$ cat config.mk
export PLATFORM = asap7
export DESIGN_NAME = mem_access_ctrl
export DESIGN_NICKNAME = d
export VERILOG_FILES = /design/src/rtl/mem_access_ctrl.sv
export SDC_FILE = /design/constraint.sdc
export NUM_CORES = 1
export LEC_CHECK = 0
export BUFFER_PORTS_ARGS = -buffer_cell BUFx2_ASAP7_75t_R
export CORE_MARGIN = 1.2
export CORE_UTILIZATION = 40
export CORNER = TC
export DETAILED_ROUTE_END_ITERATION = 10
export HOLD_SLACK_MARGIN = 5.0
export PLACE_DENSITY = 0.76
export SETUP_SLACK_MARGIN = 40.0
export SYNTH_ARGS = -nofsm -noshare
export SYNTH_HDL_FRONTEND = slang
export SYNTH_SLANG_ARGS = --single-unit
export TNS_END_PERCENT = 50
$ cat constraint.sdc
# times in ps, capacitances in fF
create_clock -name clk -period 440 [get_ports clk]
set_clock_uncertainty 5 [all_clocks]
set_input_delay 110 -clock clk [delete_from_list [all_inputs] [get_ports clk]]
set_output_delay 110 -clock clk [all_outputs]
set_load 0.5 [all_outputs]
$ cat src/rtl/mem_access_ctrl.sv
// rtl/mem_access_ctrl.sv - data-memory load/store sequencer with lane steering, extension and fault trapping
module mem_access_ctrl #(
    parameter int TIMEOUT_CYCLES = 256
) (
    input  logic        clk,
    input  logic        rst,
    input  logic        req_valid,
    input  logic        req_we,
    input  logic [31:0] req_addr,
    input  logic [31:0] req_wdata,
    input  logic [1:0]  req_len,
    input  logic        req_sign,
    output logic        busy,
    output logic        done,
    output logic        err,
    output logic [31:0] rdata,
    output logic [31:0] mem_address,
    output logic        mem_read,
    output logic        mem_write,
    output logic [3:0]  mem_byte_enable,
    output logic [31:0] mem_wdata,
    input  logic        mem_resp,
    input  logic [31:0] mem_rdata
);
    localparam logic [1:0] A_BYTE = 2'd0;
    localparam logic [1:0] A_HALF = 2'd1;
    localparam logic [1:0] A_WORD = 2'd2;
    localparam int CW = (TIMEOUT_CYCLES > 2) ? $clog2(TIMEOUT_CYCLES) : 1;
    localparam logic [CW-1:0] LAST_COUNT = CW'((TIMEOUT_CYCLES > 0) ? TIMEOUT_CYCLES - 1 : 0);

    typedef enum logic [1:0] {IDLE, ACCESS, DONE, FAULT} state_t;

    state_t        state;
    logic [CW-1:0] count;
    logic [1:0]    addr_lo;
    logic [1:0]    len_q;
    logic          sign_q;

    logic          bad_req;
    logic [3:0]    be_calc;
    logic [31:0]   wdata_calc;
    logic [31:0]   lane_word;
    logic [31:0]   load_ext;

    always_comb begin
        bad_req    = (req_len == 2'b11)
                   || (req_len == A_HALF && req_addr[0])
                   || (req_len == A_WORD && req_addr[1:0] != 2'b00);
        be_calc    = 4'b1111;
        wdata_calc = req_wdata;
        case (req_len)
            A_BYTE: begin
                be_calc    = 4'b0001 << req_addr[1:0];
                wdata_calc = {24'b0, req_wdata[7:0]} << {req_addr[1:0], 3'b000};
            end
            A_HALF: begin
                be_calc    = 4'b0011 << {req_addr[1], 1'b0};
                wdata_calc = {16'b0, req_wdata[15:0]} << {req_addr[1], 4'b0000};
            end
            default: ;
        endcase
    end

    // Halfword loads are always aligned here, so a byte-granular shift also selects the right half.
    always_comb begin
        lane_word = mem_rdata >> {addr_lo, 3'b000};
        case (len_q)
            A_BYTE:  load_ext = {{24{~sign_q & lane_word[7]}}, lane_word[7:0]};
            A_HALF:  load_ext = {{16{~sign_q & lane_word[15]}}, lane_word[15:0]};
            default: load_ext = mem_rdata;
        endcase
    end

    always_ff @(posedge clk) begin
        if (rst) begin
            state           <= IDLE;
            count           <= '0;
            addr_lo         <= 2'b00;
            len_q           <= 2'b00;
            sign_q          <= 1'b0;
            busy            <= 1'b0;
            done            <= 1'b0;
            err             <= 1'b0;
            rdata           <= 32'h0;
            mem_address     <= 32'h0;
            mem_read        <= 1'b0;
            mem_write       <= 1'b0;
            mem_byte_enable <= 4'b0000;
            mem_wdata       <= 32'h0;
        end else begin
            case (state)
                IDLE: begin
                    if (req_valid) begin
                        addr_lo <= req_addr[1:0];
                        len_q   <= req_len;
                        sign_q  <= req_sign;
                        busy    <= 1'b1;
                        if (bad_req) begin
                            state <= FAULT;
                            done  <= 1'b1;
                            err   <= 1'b1;
                        end else begin
                            state           <= ACCESS;
                            count           <= '0;
                            mem_address     <= {req_addr[31:2], 2'b00};
                            mem_read        <= ~req_we;
                            mem_write       <= req_we;
                            mem_byte_enable <= be_calc;
                            mem_wdata       <= wdata_calc;
                        end
                    end
                end
                ACCESS: begin
                    if (mem_resp) begin
                        state           <= DONE;
                        done            <= 1'b1;
                        err             <= 1'b0;
                        mem_read        <= 1'b0;
                        mem_write       <= 1'b0;
                        mem_byte_enable <= 4'b0000;
                        if (mem_read)
                            rdata <= load_ext;
                    end else if (TIMEOUT_CYCLES != 0 && count == LAST_COUNT) begin
                        state           <= FAULT;
                        done            <= 1'b1;
                        err             <= 1'b1;
                        mem_read        <= 1'b0;
                        mem_write       <= 1'b0;
                        mem_byte_enable <= 4'b0000;
                    end else begin
                        count <= count + 1'b1;
                    end
                end
                default: begin
                    state <= IDLE;
                    busy  <= 1'b0;
                    done  <= 1'b0;
                    err   <= 1'b0;
                end
            endcase
        end
    end
endmodule

== After elaboration in Yosys (flattened, before gate mapping) ==
Index checks and enable logic that the tools add are counted.
Word-level totals
  bits in registers: 118
  latch bits: 0
  RAM bits: 0
  ROM bits: 0
  input bits: 104
  logic and storage cells: 90
  memories: 0
Operators by class
  add/sub/neg operators: 1
  multipliers: 0
  divide/modulo/power cells: 0
  order comparisons: 0
  eq/ne operators: 12
  shift operators: 5
  mux-type cells: 35
  bitwise gates (word level): 6
  reductions and logical operators: 17
Operator list (count)
  32-bit one-hot mux with 2 select lines: 2
  8-bit two-way mux: 4
  16-bit by 5-bit left shift with 32-bit output: 1
  8-bit by 5-bit left shift with 32-bit output: 1
  32-bit by 5-bit right shift with 16-bit output: 1
  4-bit two-way mux: 4
  4-bit one-hot mux with 2 select lines: 2
  8-bit one-hot mux with 2 select lines: 1
  1-bit two-way mux: 12
  2-bit inequality test (second input constant): 5
  1-bit one-hot mux with 2 select lines: 5
  3-bit AND reduction: 3
  8-bit by 1-bit adder with 8-bit output (second input constant): 1
  8-bit == test (second input constant): 1
  2-bit two-way mux: 4
  2-bit by 1-bit == test with 1-bit output (second input constant): 3
  2-bit zero test: 3
  2-bit AND reduction: 3
  5-bit AND reduction: 1
  2-bit == test (second input constant): 2
  1-bit NOT: 4
  2-bit one-hot mux with 2 select lines: 1
  4-bit AND reduction: 1
  2-bit nonzero test: 2
  other kinds (6): 9

== Longest topological paths before layout ==
Gate-level depths: netlist (run 1).
  depth after elaboration: 7
  gate-level depth with buffers: 8
  gate-level depth less buffers: 5

== Worst setup path before layout (run 1) ==
OpenSTA, ideal clock, no wires.
  path kind: in2reg
  from: input req_addr[0]
  to: register mem_wdata[5]
  library setup time: 18.0 ps
  arrival: 285.5 ps
  setup slack: 131.5 ps
  stages on the path: 6
  cells stage by stage: OR3x1 AND2x2 NOR2x1 BUFx2 AND3x1 OA21x2
Between the ends
  longest elaborated chain between the ends: 5
  elaborated cells between the ends (all ways): 9
  classes of those cells: shift (1); mux (1); bitwise (1); reduce/logical (6)
Ends and longest elaborated chain
  start, declared: RTL line 9  | input logic [31:0] req_addr,
  parallel branches: the longest is 5 deep, another holds 8-bit by 5-bit left shift with 32-bit output
  end signal, assigned: RTL line 109  | mem_wdata <= wdata_calc;
  end, declared: RTL line 21  | output logic [31:0] mem_wdata,
Several ways; the timed one is not identified.
A chain may end at the register's enable or synchronous reset.

== Worst setup path after layout (run 1) ==
  from: register state[0]
  to: register rdata[16]
Between the ends
  longest elaborated chain between the ends: 2
Ends and longest elaborated chain
  start, declared: RTL line 33  | state_t state;
  start signal, assigned: RTL line 76  | state <= IDLE;
  start signal, assigned: RTL line 99  | state <= FAULT;
  start signal, assigned: RTL line 103  | state <= ACCESS;
  2-bit by 1-bit == test with 1-bit output: RTL line 91  | case (state)
  3-bit AND reduction (no line)
  end signal, assigned: RTL line 122  | rdata <= load_ext;
  end, declared: RTL line 16  | output logic [31:0] rdata,
No other way between the ends.

==> summary by stage, run 1 <==
Route
The number of search-and-repair iterations in the first detailed-routing pass is 4. Once detail routing completed, the nets flagged for antenna violations numbered 0. The detailed-route via count is about 7100. The average via count per standard cell is roughly 7.0. After the first detailed-routing iteration, the DRC count stood at between 150 and 200. After detailed routing, the number of remaining DRC violations is 0.

The final routed wire length divided by cell count is about 2.2 microns. Wires add up to between 2 and 2.5 mm.

Yosys
The register area share after synthesis is 0.394. The most used flip-flop cell after synthesis is DFFHQNx1_ASAP7_75t_R. The cell area after technology mapping is 87.2 sq um. The number of synthesis warnings is 1. The post-synthesis async set-or-reset flop share is 0. The most common cell in the synthesized netlist is INVx1_ASAP7_75t_R. After synthesis, the cell types taking the most area are DFFHQNx1_ASAP7_75t_R 39%, OA211x2_ASAP7_75t_R 10%, INVx1_ASAP7_75t_R 6.3%, OA21x2_ASAP7_75t_R 5.4%, AO21x1_ASAP7_75t_R 4.0%.

Synthesis instantiated 34 different standard cells from the library. The top-area cell type share of the netlist area is 0.394. Counting every instance in the synthesized netlist gives 696. In the synthesized netlist, the cells that appear most often are 125 x INVx1_ASAP7_75t_R, 118 x DFFHQNx1_ASAP7_75t_R, 75 x OA211x2_ASAP7_75t_R. The largest area contributor in the synthesized netlist is DFFHQNx1_ASAP7_75t_R. The average cell area after synthesis is 0.125 sq um. Counting flops and latches in the post-synthesis netlist gives 118.

Min path
The worst hold path belongs to the class input port to flop.

Power and ir drop
The worst ir drop on vdd is around 2.7 mV. The completed layout was analyzed and its total power is a little under 1000 uW. In this run the power density over the cells is 8900 nW/um^2. The leakage component of the power is ~0.10 uW.

Clock tree
The clock transition time at the flip-flop clock pins of the worst setup and hold paths is between 15 and 20 ps. Once the clock tree was built, the setup fixing pass inserted 0 buffers. The clock net in this run drives a total of ~120 sinks. The number of buffers inserted by hold repair at cts is 0. The longest clock path from root to sink contains 2 buffers. The CTS buffer count is 17. The post-cts gate resize count is 0.

The worst-skew pair later-pin latency is approximately 84 ps. The H-tree depth is 4. The TritonCTS clock tree is done. CTS placed an instance of BUFx4_ASAP7_75t_R at the clock tree root.

Critical path
Traced cell by cell, the critical path runs through INVx4 -> AND4x2 -> OA31x2 -> OA31x2 -> AOI221x1. In this run the worst path has a maximum fanout of 17. In this design, the critical path's most frequently occurring cell is OA31x2_ASAP7_75t_R. The endpoint class of the critical path is a flop.

Data arrives at the worst endpoint at 390 ps. The startpoint-to-endpoint class of the critical path is flop to flop. The kind of cell with the highest combined delay on the critical path is compound AO/OA/AOI/OAI gates. On the worst path, the slowest cell contributes a delay of around 81 ps. Among all stages on the critical path, the largest delay is contributed by DFFHQNx1_ASAP7_75t_R.

The sum of buffers and inverters on the critical path is 1. STA puts the critical path data required time at 505 ps. The nature of the critical path startpoint is a flop.

Placed design
Detailed placement ended at an HPWL of between 1.5 and 2 mm. Buffers placed on the I/O ports in this run total 206. The total instance count after detailed placement is roughly 970.

At the end of routability-driven placement, the weighted congestion stood at just under 0.6.

Floorplanning
The die covers 295 sq um. The height of the die is 17.2 microns. In this run the standard cell core region covers 214 sq um. The floorplan has 54 rows.

Measured along the x axis, the die boundary spans around 17 microns. The initial standard-cell utilization of the core is 0.407. In this run the count of I/O pins placed on the die edge is around 210.

STA
After layout, the minimum clock period comes to about 330 ps. The hold violation count in the final report is 0. The number of pins exceeding their max-slew limit in the final report was 0. Adding up every negative setup slack in the final design gives 0 ps.

Derived from the worst setup path, the maximum achievable clock frequency is slightly above 3 GHz. Setup violations remaining at the end of the flow were counted as 0. The post-route fraction of the period consumed by the critical path is 0.739. In this run the tightest slew margin relative to its limit is 0.536.

At the pin with the least slew margin, the transition time is approximately 150 ps. Setup repair after global routing left no endpoint under its margin.

Final layout
The number of diodes is 0. The count of placed standard cells in the final layout, fillers left out is slightly above 1000. The final layout contains roughly 990 nets. The share of final-layout standard cells stronger than drive strength 1 is 0.520. Relative to the synthesized area, the layout overhead comes to 25.8%.

Global routing
Entering global routing, the biggest net connects 49 pins. The total congestion overflow is 0. The first global-routing pass estimated 3.34 mm of wire. The via count of the first global-routing pass is between 6000 and 7000.

In the global route stage, overall resource usage came out at 0.0872.

Job
Max-cap violations in this run came to 0.

Status
The flow ran to the end, and the final reports show no timing, DRC or antenna violations.
## sequential cells by signal, summed over array words and instances, names as in the netlist
register,cells
err,1
busy,1
done,1
len_q,2
mem_write,1
mem_byte_enable,4
count,8
state,2
addr_lo,2
mem_read,1
mem_wdata,32
sign_q,1
rdata,32
mem_address,30
## kinds of logic (layout without fill, tap and decap cells)
family	after synthesis	in the layout	synth area share
other cells	1	2	0.000501
buf+inv	180	381	0.112
compound gates	229	229	0.321
simple gates	168	168	0.171
flops	118	118	0.394
## area by class of cell
type / instances / area (sq um)
fillers: 1091 / 104
multi-input cells: 397 / 43.0
flip-flops and latches: 118 / 34.4
repair buffers: 221 / 16.4
inverters: 128 / 5.70
clock buffers: 22 / 5.23
well taps: 108 / 3.15
clock inverters: 10 / 1.74
tie cells: 2 / 0.0875
## where the power goes
group	switching (uW)	total (uW)	leakage (uW)	internal, uW
sequential	13.4	366	0.0262	352
clock	159	428	0.00942	269
combinational	85.1	183	0.0675	97.9
total	258	977	0.103	719
## metrics by stage
step                      setup slack, ps   util  cell area [sq um]  hold slack [ps]
final                                 115  0.512                110             51.9
after global routing                  101  0.512                110             48.8
after CTS                             115  0.512                110             50.4
after detailed placement             87.8  0.480                103             53.6
after global placement               91.9  0.480                103             53.3
after floorplan                       132      -               87.3             51.1
## worst register-to-register path: stages, from the launching register on
cell and delay (ps):
DFFHQNx1_ASAP7_75t_R 81, INVx4_ASAP7_75t_R 21, AND4x2_ASAP7_75t_R 65, OA31x2_ASAP7_75t_R 44, OA31x2_ASAP7_75t_R 61, AOI221x1_ASAP7_75t_R 35
## path summary, 6_finish.rpt
kind	start	to	slack (ps)	cells after the start
worst max register to register	state[0]	rdata[16]	115	5
worst min register to register	rdata[7]	rdata[7]	55	1
worst min-delay path	mem_rdata[18]	rdata[18]	52	3
worst max-delay path	state[0]	rdata[16]	115	5
## cells in the final DEF, fill, tap and decap left out, types with 17 or more instances in the layout
cell type / instances
BUFx2_ASAP7_75t_R: 206
NAND2x1_ASAP7_75t_R: 37
OA21x2_ASAP7_75t_R: 46
DFFHQNx1_ASAP7_75t_R: 118
AND2x2_ASAP7_75t_R: 36
AO21x1_ASAP7_75t_R: 39
AND3x1_ASAP7_75t_R: 20
OA211x2_ASAP7_75t_R: 75
OR2x2_ASAP7_75t_R: 40
AOI221x1_ASAP7_75t_R: 17
INVx1_ASAP7_75t_R: 124
## routing by layer
metal  up-vias  wire, microns  part of all wire  track usage
M7           -              0                 0            0
M6           0              0                 0            0
M5           0            194             0.089       0.0524
M4         191            171             0.079       0.0282
M3         452            968              0.45        0.156
M2        3637            838              0.39        0.194
M1        2771              -                 -            -
No activity file was read; power rests on OpenSTA's default activity.
==> run 2, diff against run 1 <==
ABC_AREA = 1   (was unset)
PLACE_DENSITY = 0.75   (was 0.76)
clock period = 305 ps   (was 440 ps; I/O delays follow)
==> run 2 against run 1 <==
Flip-flop and latch count is the same. Synthesized cell count grew 15%. Final cell count grew 16%. Combinational power grew 95%. Global-route usage grew 0.16 points. Die area grew 8.3%. Synthesized area grew 9.7%. Critical endpoint is now rdata[15]. Largest cell class unchanged. Highest routed layer unchanged.
==> summary by stage, run 2 <==
Route
The wire length on M2 is 906 microns (+8.1%). The final routed wire length divided by cell count is 2.07 microns (-4.0%). The detailed-route via count is 7850 (+11%).

The average via count per standard cell is 6.72 (-4.1%). The sum of M4 wire segment lengths after detailed routing is 351 microns (+110%). The highest metal layer carrying signal wires in the routed design is M5. The total DRC errors in the routed layout is 0 (unchanged).

The number of routed nets with antenna violations is 0 (unchanged). The amount of wire on M3 after detailed routing is 1.08 mm (+11%). The violation count after the first detailed-route iteration is 137 (-24%). The total routed wirelength is 2.42 mm (+12%).

The number of search-and-repair iterations in the first detailed-routing pass is 4 (unchanged).

Yosys
The number of synthesis warnings is 1 (unchanged). The register area share after synthesis is 0.360 (-0.0349). The cell area after technology mapping is 95.7 sq um (+9.7%). The unique cell type count in the Yosys netlist came to 33 (-2.9%).

The average cell area after synthesis was 0.120 sq um (-4.3%). Among all flip-flop cells after synthesis, the most frequent one is DFFHQNx1_ASAP7_75t_R. The most common cell in the synthesized netlist is INVx1_ASAP7_75t_R.

The largest total area in the synthesized netlist belongs to DFFHQNx1_ASAP7_75t_R. The cell count after synthesis came to 798 (+15%). In the post-synthesis netlist, the biggest area contributors are DFFHQNx1_ASAP7_75t_R 36%, OA21x2_ASAP7_75t_R 14%, AOI21x1_ASAP7_75t_R 9.3%, INVx1_ASAP7_75t_R 6.8%, AO21x1_ASAP7_75t_R 5.5%.

The top-area cell type share of the netlist area is 0.360 (-0.0349). The register bit total from synthesis came to 118 (unchanged). The post-synthesis async set-or-reset flop share is 0 (unchanged).

The commonest cells after synthesis are 148 x INVx1_ASAP7_75t_R, 131 x OA21x2_ASAP7_75t_R, 118 x DFFHQNx1_ASAP7_75t_R.

Floorplanning
The core area was 233 sq um (+8.7%). The height of the die is 17.9 microns (+4.1%). The width of the die is 17.9 microns (+4.1%). The die area was 319 sq um (+8.3%). The boundary pin count came to 209 (unchanged). The standard-cell row count is 56 (+3.7%). The initial standard-cell utilization of the core is 0.411 (+0.00394).

Clock tree
The count of clock tree sinks came to 118 (unchanged). The CTS buffer count is 17 (unchanged). The buffer depth of the longest clock path is 2 (unchanged). The TritonCTS clock tree is done. The root buffer cell chosen for the clock tree is BUFx4_ASAP7_75t_R. The H-tree depth was 4 (unchanged).

The worst-skew pair later-pin latency is 84 ps (about the same). The clock transition time at the flip-flop clock pins of the worst setup and hold paths was 16 ps (about the same).

Job
The number of max-cap violations is 0 (unchanged).

Global routing
The via count of the first global-routing pass came to 7316 (+13%). The total congestion overflow is 0 (unchanged). The overall track demand over capacity in global routing was 0.0888 (+0.00159). The largest net degree at the start of global routing was 49 (unchanged). The first-pass GRT wire length is 3.67 mm (+10%).

Power and ir drop
The worst ir drop on vdd is 4.55 mV (+71%). The power per unit of standard cell area is 11500 nW/um^2 (+29%). The post-route total power is 1420 uW (+46%). The leakage component of the power is 0.120 uW (+16%).

STA
The final critical path time including I/O delays and setup is 265 ps (-60.4 ps). The number of endpoints failing setup at the final stage was 0 (unchanged). The number of pins exceeding their max-slew limit in the final report is 0 (unchanged). The relative slew slack is 0.410 (-0.126). Setup repair after global routing could not meet its margin everywhere. The worst setup slack after layout came to 40.0 ps (-74.6 ps). The maximum clock frequency is 3.77 GHz (+23%). The final setup TNS is 0 ps (unchanged).

The post-route fraction of the period consumed by the critical path came to 0.869 (+0.129). The hold violation count in the final report is 0 (unchanged). The transition time at the pin with the least slew margin is 189 ps (+40.4 ps).

Placed design
The last weighted congestion value of the routability-driven placer is 0.551 (-5.1%). The setup slack at placement is 5.29 ps (-82.5 ps). The post-detailed-placement half-perimeter wirelength is 1.79 mm (+9.9%). The number of buffers inserted by port buffering is 206 (unchanged).

Final layout
The share of final-layout standard cells stronger than drive strength 1 is 0.455 (-0.0646). In the final layout, the registers with the most flip-flops are mem_wdata: 32 flops, rdata: 32 flops, mem_address: 30 flops. The number of filler cells placed in the layout is 1167 (+7.0%). The number of diodes was 0 (unchanged).

The number of nets in the layout is 1147 (+16%). The library cell used most frequently in the layout, excluding fill and tap cells, is BUFx2_ASAP7_75t_R. In the layout the commonest cells are 226 x BUFx2_ASAP7_75t_R, 145 x INVx1_ASAP7_75t_R, 131 x OA21x2_ASAP7_75t_R. The area growth from synthesis to layout is 29.5%.

Critical path
The worst setup path is launched from a flop. The endpoint class of the critical path is a flop. The worst endpoint data arrival time was 327 ps (-62 ps). The maximum fanout along the worst path came to 19 (+2). By startpoint and endpoint, the worst setup path is classified as flop to flop. The required time of the critical path is 367 ps (-137 ps).

Status
The flow ran to the end, and the final reports show no timing, DRC or antenna violations.

Min path
The class of the tightest hold or removal check is input port to flop.
[run 2: cell types whose count changed after synthesis, sizes merged, moves of 29 or more]
cell / change
OAI21: +33
INV: +29
OA211: -75
NOR2: +35
AOI21: +75
OA21: +85
OR2: -38
[run 2: power breakdown]
part | total, uW | switching, uW | internal [uW]
registers | 529 | 16.5 | 513
logic | 357 | 191 | 166
clock network | 536 | 242 | 293
total | 1420 | 450 | 972
[run 2: logic make-up (layout without fill, tap and decap cells)]
logic type | count (synthesis) | count (layout) | share of synthesized area
compound gates | 344 | 344 | 0.389
xor+xnor | 1 | 1 | 0.00168
buf+inv | 207 | 464 | 0.119
flops | 118 | 118 | 0.360
other cells | 1 | 2 | 0.000457
simple gates | 127 | 127 | 0.131
[run 2: path summary, 6_finish.rpt]
path	cells past startpoint	end	slack, ps	startpoint
setup / recovery	8	rdata[15]	40	state[1]
hold / removal	2	mem_address[9]	9	req_addr[9]
setup reg to reg	8	rdata[15]	40	state[1]
hold reg to reg	1	err	48	err
[run 2: what timing repair did]
action / in CTS / in global routing
setup buffers: 3 / 10
gates cloned: 1 / 2
hold endpoints to repair: 0 / 20
gates resized for setup: 12 / 12
setup endpoints to repair: 91 / 76
hold buffers: 0 / 20
pin swaps: 0 / 11
[run 2: metal layers]
metal  up-vias  global-route usage
M1        3118                   -
M2        4090               0.199
M3         554               0.162
M4          88              0.0507
M5           0              0.0261
M6           0                   0
M7           -                   0
[run 2: area by class of cell]
type | count | area, sq um | area share
Timing Repair Buffer | 274 | 21.7 | 0.175
Clock buffer | 18 | 3.81 | 0.0307
Tap cell | 112 | 3.27 | 0.0263
Tie cell | 2 | 0.0875 | 0.000706
Clock inverter | 14 | 2.99 | 0.0241
Multi-Input combinational cell | 472 | 50.1 | 0.404
Timing Repair inverter | 1 | 0.190 | 0.00153
Sequential cell | 118 | 34.4 | 0.278
Inverter | 157 | 7.38 | 0.0595
[run 2: critical path: stages (launching register included)]
cell and delay, ps:
DFFHQNx2_ASAP7_75t_R 66, INVx4_ASAP7_75t_R 13, NOR2x2_ASAP7_75t_R 20, AND3x4_ASAP7_75t_R 36, BUFx12f_ASAP7_75t_R 22, BUFx12f_ASAP7_75t_R 22, INVx13_ASAP7_75t_R 11, AO21x1_ASAP7_75t_R 29
AOI21x1_ASAP7_75t_R 14
[run 2: metrics by stage]
stage | area, sq um | hold slack [ps] | instances | util
floorplan | 96.0 | 46.5 | 799 | -
global placement | 113 | 48.5 | 1100 | 0.487
detailed placement | 113 | 49.0 | 1100 | 0.487
CTS | 121 | 6.47 | 1136 | 0.519
global route | 124 | 5.01 | 1168 | 0.533
finish | 124 | 9.46 | 1168 | 0.533
